$ cat config.mk
export PLATFORM = asap7
export DESIGN_NAME = decimal_entry_to_bin
export DESIGN_NICKNAME = d
export VERILOG_FILES = /design/src/rtl/decimal_entry_to_bin.sv
export SDC_FILE = /design/constraint.sdc
export NUM_CORES = 1
export LEC_CHECK = 0
export BUFFER_PORTS_ARGS = -buffer_cell BUFx4_ASAP7_75t_R
export CORE_ASPECT_RATIO = 1.75
export CORE_MARGIN = 2
export CORE_UTILIZATION = 50
export CORNER = WC
export DETAILED_ROUTE_END_ITERATION = 10
export GPL_TIMING_DRIVEN = 0
export PLACE_DENSITY = 0.76
export SYNTH_ARGS = -nofsm -noshare
export SYNTH_HDL_FRONTEND = slang
export SYNTH_SLANG_ARGS = --single-unit
$ cat constraint.sdc
# times in ps, capacitances in fF
create_clock -name clk -period 630 [get_ports clk]
set_clock_uncertainty 10 [all_clocks]
set_input_delay 31.5 -clock clk [delete_from_list [all_inputs] [get_ports clk]]
set_output_delay 31.5 -clock clk [all_outputs]
set_load 5 [all_outputs]
$ cat src/rtl/decimal_entry_to_bin.sv
// Keypad decimal entry: accumulates up to three BCD digits plus a sign and
// commits an 8-bit two's-complement value. Multiply-by-ten spans two cycles.
module decimal_entry_to_bin (
    input  logic       clk,
    input  logic       rst,
    input  logic [3:0] digit,
    input  logic       digit_valid,
    input  logic       neg_toggle,
    input  logic       enter,
    input  logic       clear,
    output logic [7:0] val,
    output logic       val_valid,
    output logic       neg,
    output logic [1:0] count,
    output logic       busy,
    output logic       err
);

    typedef enum logic [1:0] {
        IDLE  = 2'd0,
        MUL1  = 2'd1,
        MUL2  = 2'd2,
        ERROR = 2'd3
    } state_t;

    state_t     state;
    logic [9:0] acc;
    logic [9:0] tmp;
    logic [3:0] dig;

    logic       commit_ok;
    logic [7:0] neg_mag;

    // Negative entries may reach one step further than positive ones (-128).
    always_comb begin
        commit_ok = neg ? (acc <= 10'd128) : (acc <= 10'd127);
        neg_mag   = 8'd0 - acc[7:0];
    end

    // NOTE: every register here is state, so all updates are non-blocking.
    always_ff @(posedge clk or posedge rst) begin
        if (rst) begin
            state     <= IDLE;
            acc       <= '0;
            tmp       <= '0;
            dig       <= '0;
            val       <= '0;
            val_valid <= 1'b0;
            neg       <= 1'b0;
            count     <= '0;
            busy      <= 1'b0;
            err       <= 1'b0;
        end else begin
            val_valid <= 1'b0;
            if (clear) begin
                state <= IDLE;
                acc   <= '0;
                count <= '0;
                neg   <= 1'b0;
                busy  <= 1'b0;
                err   <= 1'b0;
            end else begin
                case (state)
                    IDLE: begin
                        if (neg_toggle)
                            neg <= ~neg;
                        if (digit_valid) begin
                            if (digit > 4'd9 || count == 2'd3) begin
                                state <= ERROR;
                                err   <= 1'b1;
                            end else begin
                                dig   <= digit;
                                state <= MUL1;
                                busy  <= 1'b1;
                            end
                        end else if (enter) begin
                            if (commit_ok) begin
                                val       <= neg ? neg_mag : acc[7:0];
                                val_valid <= 1'b1;
                                acc       <= '0;
                                count     <= '0;
                                neg       <= 1'b0;
                            end else begin
                                state <= ERROR;
                                err   <= 1'b1;
                            end
                        end
                    end
                    MUL1: begin
                        // acc is at most 99 here, so acc*8 still fits 10 bits.
                        tmp   <= acc << 3;
                        state <= MUL2;
                    end
                    MUL2: begin
                        acc   <= tmp + (acc << 1) + {6'd0, dig};
                        count <= count + 2'd1;
                        busy  <= 1'b0;
                        state <= IDLE;
                    end
                    ERROR: ;
                    default: state <= IDLE;
                endcase
            end
        end
    end

endmodule
==> flow_summary_export.csv, run 1 <==
group,metric,value,unit
status,outcome,"finished, final reports clean",
global_routing,track_usage,5.04,%
run,maxCapViolations,0,
synthesis,synth_compound_area_share,20.5,%
cells_and_area,n_antenna_cell,0,
synthesis,syn_inst,232,
power,p_per_area,7240,mW/mm2
synthesis,yosys.area.top_type_share,40.7,%
synthesis,synth_seq_area_share,40.7,%
clocking,cts-htree-levels,2,
synthesis,yosysUniqueCellTypes,37,
detailed_routing,drt_pass1_iterations,3,
floorplan,core,67.1,um2
worst_setup_path,start_kind,"flip-flop",
synthesis,synth_comb_area_leader,"compound AO/OA/AOI/OAI gates",
synthesis,synth_top_cell_by_area,"DFFASRHQNx1",
synthesis,ys_warn_count,1,
floorplan,die_w,10.3,um
synthesis,synth-async-reset-ratio,100,%
synthesis,synth-xor-area-share,13.0,%
worst_setup_path,crit_type,"flip-flop to flip-flop",
sta,drv_slew,0,
synthesis,synthTopCellsByCount,"DFFASRHQNx1 (37), INVx1 (25), NOR2x1 (20)",
synthesis,synth_seq_cells,37,
sta,min_period,556,ps
sta,rsz0062_at_grt,"no",
floorplan,start_util,51.4,%
worst_setup_path,rr_worst_depth,6,
sta,fmax,1800,MHz
clocking,clk_pin_slew,34,ps
synthesis,synth_area_leaders,"DFFASRHQNx1 (41%), XNOR2x2 (7.0%), XOR2x2 (6.0%)",
worst_hold_path,holdCritPathClass,"input pin to asynchronous set/reset pin",
worst_setup_path,required,668,ps
detailed_routing,drt_wl_total,598,um
global_routing,grt-ovfl-total,0,
detailed_routing,via_count,2210,
synthesis,synth_flop_cell,"DFFASRHQNx1",
worst_setup_path,critPathMaxFanout,6,
cells_and_area,drive_gt1_share,41.5,%
synthesis,synth-simple-area-share,15.7,%
synthesis,synth.most_common_cell,"DFFASRHQNx1",
detailed_routing,wl_per_cell,1.55,um
floorplan,rows,40,
synthesis,syn_area_per_cell,0.149,um2
floorplan,ios,24,
synthesis,synth_fa_ha_area_share,1.35,%
placement,hpwl,467,um
sta,finalHoldViolCount,0,
placement,io_buffer_count,22,
sta,setup_tns,0,ps
global_routing,grt_max_degree,20,
floorplan,die_h,15.0,um
sta,fin_crit_sh,88.2,%
sta,slew_headroom,52.6,%
sta,setup_violations,0,
sta,tightest_slew,152,ps
worst_setup_path,timing.rr.start,"acc[2]",
cells_and_area,area_growth,23.1,%
floorplan,dieArea,154,um2
clocking,cts_buffers,5,
synthesis,netlist_area,34.5,um2
worst_setup_path,cp.arrival,594,ps
clocking,clock_sinks,37,
cells_and_area,nets,317,
clocking,root_buffer,"BUFx4",
global_routing,grt_pass1_wl,1.02,mm
clocking,post_cts_resize_count,0,
detailed_routing,viasPerCell,5.73,
clocking,clk_latency,81,ps
placement,dp_cells,372,
power,peakVddDrop,2.04,mV
worst_setup_path,endpoint_kind,"flip-flop",
detailed_routing,ant_nets,0,
cells_and_area,instances_no_fill,386,
detailed_routing,first_iter_violations,55,
clocking,cts_buffer_depth,2,
worst_setup_path,crit_start,"acc[2]",
placement,routabilityCongestion,0.530,
detailed_routing,drc_errors,0,
global_routing,grt_pass1_vias,2172,
clocking,tritoncts,"built",
power,p_leak,468,nW
## flip-flops by register name, summed over array words and instances, names as in the netlist
register,flops
acc,10
val,8
tmp,7
dig,4
count,2
state,2
busy,1
err,1
neg,1
val_valid,1
## area by class of cell
class	instances	area, um2
clock buffers	6	0.685
well taps	80	2.33
multi-input cells	151	17.4
clock inverters	1	0.0875
fillers	342	24.6
plain buffers	17	1.82
repair buffers	31	3.28
inverters	26	1.17
flip-flops and latches	37	14.0
tie cells	37	1.62
## power by group
group | total [mW] | switching, mW | internal (mW)
sequential | 0.0900 | 0.0182 | 0.0717
combinational | 0.183 | 0.0800 | 0.103
clock | 0.0341 | 0.0181 | 0.0160
## repair_timing
item | 4_1_cts | 5_1_grt
setup endpoints to repair | 0 | 0
hold buffers | 7 | 0
endpoints found under the hold margin | 27 | 0
setup buffers | 0 | 0
## critical path, cell delays in order (launching register included)
cell and delay [ps]:
DFFASRHQNx1 135, FAx1 143, OA21x2 67, OR3x1 48, OA211x2 55, XNOR2x2 43
OAI22x1 20
## metal layers
metal | GRT usage [%] | vias up | wire, um
M3 | 11.9 | 91 | 342
M1 | - | 869 | -
M5 | 1.67 | 0 | 15
M4 | 1.58 | 14 | 37
M7 | 0 | - | 0
M6 | 0 | 0 | 0
M2 | 9.00 | 1236 | 204
## per-stage QoR
stage               total power, mW  setup WS, ps  cell area [um2]  utilization (%)  hold slack, ps
floorplan                     0.249           107             36.0                -            36.3
global placement              0.272          72.1             40.6             60.6            57.9
detailed placement            0.274          71.1             41.2             61.4            59.5
CTS                           0.309          69.5             42.4             63.3            3.67
global route                  0.319          49.5             42.4             63.3            2.98
finish                        0.307          74.2             42.4             63.3            4.55
## layout by cell type (no fill, tap or decap), drive strengths merged, types with 2 or more instances in the layout
cell type | netlist | layout
BUF | 17 | 54
DFFASRHQN | 37 | 37
TIEHI | 1 | 37
INV | 26 | 27
NOR2 | 20 | 20
AO21 | 17 | 17
XNOR2 | 15 | 15
OA21 | 14 | 14
XOR2 | 13 | 13
NAND2 | 11 | 11
OAI22 | 9 | 9
OR3 | 8 | 8
AND2 | 6 | 6
AOI21 | 6 | 6
OA211 | 5 | 5
AND3 | 4 | 4
OR2 | 4 | 4
OAI21 | 3 | 3
AOI211 | 2 | 2
MAJ | 2 | 2
AO32 | 2 | 2
AND4 | 2 | 2
## cell families after synthesis
| kind of cell | Yosys count |
|---|---|
| buf+inv | 43 |
| fa+ha+maj | 3 |
| flops | 37 |
| simple gates | 59 |
| compound gates | 61 |
| xor+xnor | 28 |
| other cells | 1 |
## path summary, 6_finish.rpt
check	to	slack, ps
min	val[4]	5
max in group asynchronous	acc[0]	544
max reg2reg	acc[5]	74
min in group clk	dig[0]	10
max	acc[5]	74
min reg2reg	acc[9]	72
(Power assumes the default switching activity.)
==> inputs of run 2 (changes only) <==
--- a/config.mk
+++ b/config.mk
@@ -5,6 +5,7 @@
 export SDC_FILE = /design/constraint.sdc
 export NUM_CORES = 1
 export LEC_CHECK = 0
+export ABC_AREA = 1
 export BUFFER_PORTS_ARGS = -buffer_cell BUFx4_ASAP7_75t_R
 export CORE_ASPECT_RATIO = 1.75
 export CORE_MARGIN = 2
==> flow_summary_export.csv, run 2 <==
group,metric,value,unit
cells_and_area,nets,352,
floorplan,dieArea,159,um2
synthesis,synth_top_cell_by_area,"DFFASRHQNx1",
power,peakVddDrop,1.45,mV
clocking,cts_buffers,5,
sta,min_period,583,ps
synthesis,syn_inst,266,
cells_and_area,layout_commonest_cell,"OAI21x1",
detailed_routing,first_iter_violations,29,
worst_setup_path,worst-path-stages,9,
detailed_routing,ant_nets,0,
placement,hpwl,533,um
sta,fmax,1720,MHz
sta,fin_crit_sh,92.5,%
sta,drv_slew,0,
worst_setup_path,cp.arrival,623,ps
power,p_per_area,7070,mW/mm2
cells_and_area,final_util,62.7,%
clocking,tritoncts,"built",
clocking,clock_sinks,37,
worst_setup_path,critPathMaxFanout,10,
synthesis,synth-async-reset-ratio,100,%
global_routing,grt_pass1_wl,1.08,mm
cells_and_area,n_antenna_cell,0,
detailed_routing,drt_pass1_iterations,2,
detailed_routing,drc_errors,0,
floorplan,ios,24,
worst_hold_path,holdCritPathClass,"input pin to flip-flop",
placement,routabilityCongestion,0.533,
sta,rsz0062_at_grt,"no",
worst_setup_path,critPathBufInv,1,
worst_setup_path,cp_top_family,"simple AND/OR/NAND/NOR gates",
cells_and_area,top_regs,"acc (10), val (8), tmp (7)",
worst_hold_path,hold_end,"dig[3]",
synthesis,synth_flop_cell,"DFFASRHQNx1",
cells_and_area,largest_register_ffs,10,
sta,setup_violations,0,
worst_setup_path,slowest_stage,"DFFASRHQNx1",
clocking,root_buffer,"BUFx4",
worst_setup_path,rrSetupSlack,47,ps
clocking,cts-htree-levels,2,
sta,setup_tns,0,ps
synthesis,synth_fa_ha_area_share,0.564,%
cells_and_area,fin_area,44.2,um2
synthesis,synth_seq_cells,37,
worst_setup_path,required,670,ps
global_routing,grt-ovfl-total,0,
detailed_routing,viasPerCell,5.50,
detailed_routing,wl_per_cell,1.49,um
global_routing,track_usage,5.26,%
synthesis,yosysUniqueCellTypes,25,
synthesis,synth_area_leaders,"DFFASRHQNx1 (39%), OAI21x1 (13%), XOR2x2 (8.9%)",
synthesis,yosys.area.top_type_share,38.7,%
detailed_routing,drt_wl_total,633,um
sta,final.setup.worst_slack,47.3,ps
worst_setup_path,endpoint_kind,"flip-flop",
synthesis,synth_compound_area_share,23.4,%
worst_setup_path,start_kind,"flip-flop",
synthesis,ys_warn_count,1,
floorplan,rows,41,
sta,tightest_slew,166,ps
synthesis,synthTopCellsByCount,"INVx1 (41), OAI21x1 (41), DFFASRHQNx1 (37)",
clocking,post_cts_resize_count,0,
clocking,cts_buffer_depth,2,
status,outcome,"finished, final reports clean",
worst_setup_path,timing.rr.start,"acc[2]",
clocking,clk_pin_slew,37,ps
cells_and_area,multi_input_area,19.5,um2
placement,place_area,42.9,um2
floorplan,die_w,10.4,um
worst_setup_path,rr_worst_depth,9,
worst_setup_path,crit_type,"flip-flop to flip-flop",
synthesis,synth-xor-area-share,9.74,%
cells_and_area,nFillCells,394,
run,maxCapViolations,0,
floorplan,start_util,51.3,%
sta,holdWs,4.94,ps
worst_hold_path,hold_start,"digit[3]",
sta,slew_headroom,48.1,%
cells_and_area,area_growth,22.1,%
floorplan,core,70.5,um2
worst_setup_path,crit_top_cell,"AOI21x1",
floorplan,die_h,15.3,um
global_routing,grt_max_degree,17,
worst_setup_path,path_cells,"INVx1, NOR2x2, NAND3x2, NOR2x1, NAND3x1, AOI21x1, NAND2x2, AOI21x1, OAI21x1",
power,p_leak,476,nW
cells_and_area,seqCellArea,14.0,um2
placement,post-place-ws,56.5,ps
worst_setup_path,max_stage_delay,132,ps
synthesis,synth_comb_area_leader,"compound AO/OA/AOI/OAI gates",
placement,io_buffer_count,22,
synthesis,netlist_area,36.2,um2
cells_and_area,drive_gt1_share,28.7,%
clocking,clk_latency,83,ps
sta,finalHoldViolCount,0,
global_routing,grt_pass1_vias,2370,
cells_and_area,largest_register,"acc",
synthesis,synth_seq_area_share,38.7,%
worst_setup_path,reg2reg_to,"acc[5]",
synthesis,syn_area_per_cell,0.136,um2
synthesis,synth-simple-area-share,20.0,%
worst_hold_path,holdPathStages,3,
cells_and_area,layout_common_cells,"OAI21x1 (41), INVx1 (40), DFFASRHQNx1 (37), TIEHIx1 (37), NOR2x1 (28)",
detailed_routing,via_count,2331,
-- run 2: cell type report --
type / instances / area share [%]
inverter: 42 / 4.29
timing repair buffer: 32 / 7.32
clock buffer: 5 / 1.15
tie: 37 / 3.66
tap: 82 / 5.41
buffer: 9 / 1.81
clock inverter: 3 / 0.594
sequential: 37 / 31.7
multi-input combinational: 177 / 44.0
-- run 2: how the worst max path moves through the flow --
| stage | slack [ps] | to | from |
|---|---|---|---|
| 2_1_floorplan | 115 | acc[4] | acc[2] |
| 3_3_place_gp | 59 | acc[6] | acc[2] |
| 3_5_place_dp | 56 | acc[5] | acc[2] |
| 4_1_cts | 52 | acc[5] | acc[2] |
| 5_1_grt | 19 | acc[6] | acc[2] |
| 6_report | 47 | acc[5] | acc[2] |
-- run 2: where the power goes --
group	leakage [nW]	switching (mW)	internal [mW]	total [mW]
sequential	73.0	0.0179	0.0728	0.0908
clock	12.5	0.0206	0.0132	0.0339
combinational	391	0.105	0.0826	0.188
total	476	0.143	0.169	0.313
-- run 2: what timing repair did --
| item | 4_1_cts | 5_1_grt |
|---|---|---|
| hold buffers | 7 | 1 |
| setup endpoints to repair | 0 | 0 |
| hold endpoints to repair | 13 | 1 |
| setup buffers | 0 | 0 |
-- run 2: cells by family after synthesis --
logic type	after synthesis
flops	37
xor+xnor	22
buf+inv	51
compound gates	78
simple gates	76
fa+ha+maj	1
other cells	1
-- run 2: metal layers --
metal	global-route usage [%]	routed length, um	vias up
M7	0	0	-
M6	0	0	0
M5	1.76	17	0
M4	1.51	27	18
M3	13.3	392	65
M2	8.59	195	1297
M1	-	-	951
-- run 2: worst min-delay path, delay by kind of cell --
family                 cells  cell delay, ps
buffers and inverters      2              61
AO/OA/AOI/OAI              1              32
-- run 2: metrics by stage --
| step | power (mW) | std cells |
|---|---|---|
| floorplan | 0.250 | 302 |
| global placement | 0.277 | 406 |
| detailed placement | 0.280 | 408 |
| CTS | 0.314 | 423 |
| global route | 0.327 | 424 |
| finish | 0.313 | 424 |
==> inputs of run 3 (changes only) <==
--- a/config.mk
+++ b/config.mk
@@ -5,15 +5,17 @@
 export SDC_FILE = /design/constraint.sdc
 export NUM_CORES = 1
 export LEC_CHECK = 0
-export ABC_AREA = 1
+export ABC_AREA = 0
 export BUFFER_PORTS_ARGS = -buffer_cell BUFx4_ASAP7_75t_R
+export CELL_PAD_IN_SITES_DETAIL_PLACEMENT = 1
+export CELL_PAD_IN_SITES_GLOBAL_PLACEMENT = 2
 export CORE_ASPECT_RATIO = 1.75
 export CORE_MARGIN = 2
-export CORE_UTILIZATION = 50
+export CORE_UTILIZATION = 41
 export CORNER = WC
 export DETAILED_ROUTE_END_ITERATION = 10
 export GPL_TIMING_DRIVEN = 0
-export PLACE_DENSITY = 0.76
+export PLACE_DENSITY = 0.86
 export SYNTH_ARGS = -nofsm -noshare
 export SYNTH_HDL_FRONTEND = slang
 export SYNTH_SLANG_ARGS = --single-unit
==> flow_summary_export.csv, run 3 (synthesis gave the netlist of run 1 again) <==
group,metric,value,unit
worst_setup_path,rrSetupSlack,63,ps
detailed_routing,wl_per_cell,1.71,um
worst_setup_path,crit_type,"flip-flop to flip-flop",
detailed_routing,drt_wl_total,679,um
cells_and_area,layout_common_cells,"DFFASRHQNx1 (37), TIEHIx1 (37), BUFx4 (27), INVx1 (24), NOR2x1 (20)",
cells_and_area,n_antenna_cell,0,
worst_setup_path,required,667,ps
sta,drv_slew,0,
sta,tightest_slew,155,ps
detailed_routing,ant_nets,0,
power,p_leak,469,nW
power,seqPwrFrac,29.0,%
floorplan,rows,44,
worst_setup_path,critPathMaxFanout,6,
power,internal-power,0.192,mW
detailed_routing,via_count,2229,
floorplan,dieArea,176,um2
sta,setup_violations,0,
power,power_frac_comb,59.5,%
detailed_routing,drt_pass1_iterations,2,
worst_setup_path,cp.arrival,604,ps
clocking,post_cts_resize_count,0,
sta,slew_headroom,51.5,%
clocking,clk_latency,82,ps
floorplan,start_util,42.3,%
clocking,root_buffer,"BUFx4",
cells_and_area,multi_input_area,17.4,um2
global_routing,grt_use_m4,1.97,%
global_routing,use_m3,11.6,%
placement,routabilityCongestion,0.528,
cells_and_area,nets,318,
sta,setup_tns,0,ps
global_routing,use_m2,7.90,%
clocking,clk_pin_slew,37,ps
worst_setup_path,start_kind,"flip-flop",
power,peakVddDrop,1.46,mV
cells_and_area,largest_register,"acc",
clocking,cts-htree-levels,2,
power,swShare,38.1,%
power,p_per_area,7250,mW/mm2
clocking,clock_sinks,37,
sta,fin_crit_sh,90.0,%
run,maxCapViolations,0,
worst_setup_path,rr_worst_depth,6,
power,p_switching,0.118,mW
global_routing,grt-busiest-layer,"M3",
floorplan,ios,24,
sta,finalHoldViolCount,0,
detailed_routing,drc_errors,0,
worst_hold_path,holdCritPathClass,"input pin to asynchronous set/reset pin",
cells_and_area,area_growth,24.2,%
clocking,cts_buffers,5,
sta,rsz0062_at_grt,"no",
status,outcome,"finished, final reports clean",
cells_and_area,nFillCells,553,
power,clkPwrFrac,11.5,%
floorplan,core,81.5,um2
floorplan,die_w,10.9,um
global_routing,track_usage,4.83,%
clocking,tritoncts,"built",
power,power.total,0.311,mW
floorplan,die_h,16.1,um
worst_setup_path,endpoint_kind,"flip-flop",
global_routing,grt_pass1_wl,1.09,mm
cells_and_area,largest_register_ffs,10,
sta,fmax,1760,MHz
placement,io_buffer_count,22,
cells_and_area,top_regs,"acc (10), val (8), tmp (7)",
global_routing,grt_pass1_vias,2237,
detailed_routing,first_iter_violations,45,
placement,hpwl,533,um
cells_and_area,drive_gt1_share,41.9,%
clocking,cts_buffer_depth,2,
detailed_routing,viasPerCell,5.63,
global_routing,grt-ovfl-total,0,
cells_and_area,seqCellArea,14.0,um2
global_routing,grt_max_degree,20,
sta,min_period,567,ps
==> run 3: area by class of cell <==
cell class,count,share of cell area [%]
plain buffers,17,4.26
flip-flops and latches,37,32.8
clock buffers,7,1.77
tie cells,37,3.78
clock inverters,1,0.170
inverters,26,2.72
well taps,88,5.99
multi-input cells,151,40.7
repair buffers,32,7.83
==> run 3: stage by stage <==
step | utilization (%) | area [um2] | worst slack, ps | instances | hold slack, ps
floorplan | - | 36.0 | 107 | 268 | 36.3
global placement | 50.1 | 40.9 | 67.2 | 378 | 59.0
detailed placement | 50.8 | 41.4 | 65.3 | 380 | 41.5
CTS | 52.5 | 42.8 | 60.8 | 396 | 2.90
global route | 52.5 | 42.8 | 44.5 | 396 | 3.01
finish | 52.5 | 42.8 | 63.0 | 396 | 5.66
==> run 3: worst paths after layout <==
kind | startpoint | end
setup reg to reg | acc[2] | acc[5]
hold / removal | rst | tmp[8]
min in group clk | digit[0] | dig[0]
hold reg to reg | acc[9] | acc[9]
setup / recovery | acc[2] | acc[5]
max in group asynchronous | rst | acc[4]
==> run 3: power groups by stage <==
stage / Sequential (mW) / Combinational, mW / Clock, mW
global placement: 0.0912 / 0.182 / 0
floorplan: 0.0890 / 0.160 / 0
global route: 0.0915 / 0.194 / 0.0379
detailed placement: 0.0914 / 0.185 / 0
finish: 0.0899 / 0.185 / 0.0358
CTS: 0.0901 / 0.186 / 0.0363
==> run 3: what timing repair did <==
| action | CTS | global route |
|---|---|---|
| hold buffers | 8 | 0 |
| hold endpoints to repair | 25 | 0 |
| setup buffers | 0 | 0 |
==> run 3: worst max-delay path, stage by stage, from the launching register on <==
cell and delay, ps:
DFFASRHQNx1 138, FAx1 146, OA21x2 69, OR3x1 47
OA211x2 56, XNOR2x2 44, OAI22x1 20
==> run 3: layer usage <==
layer / share of wire, % / wire length (um)
M5: 2.5 / 17
M3: 58 / 397
M4: 5.9 / 40
M2: 33 / 223
M6: 0 / 0
M7: 0 / 0
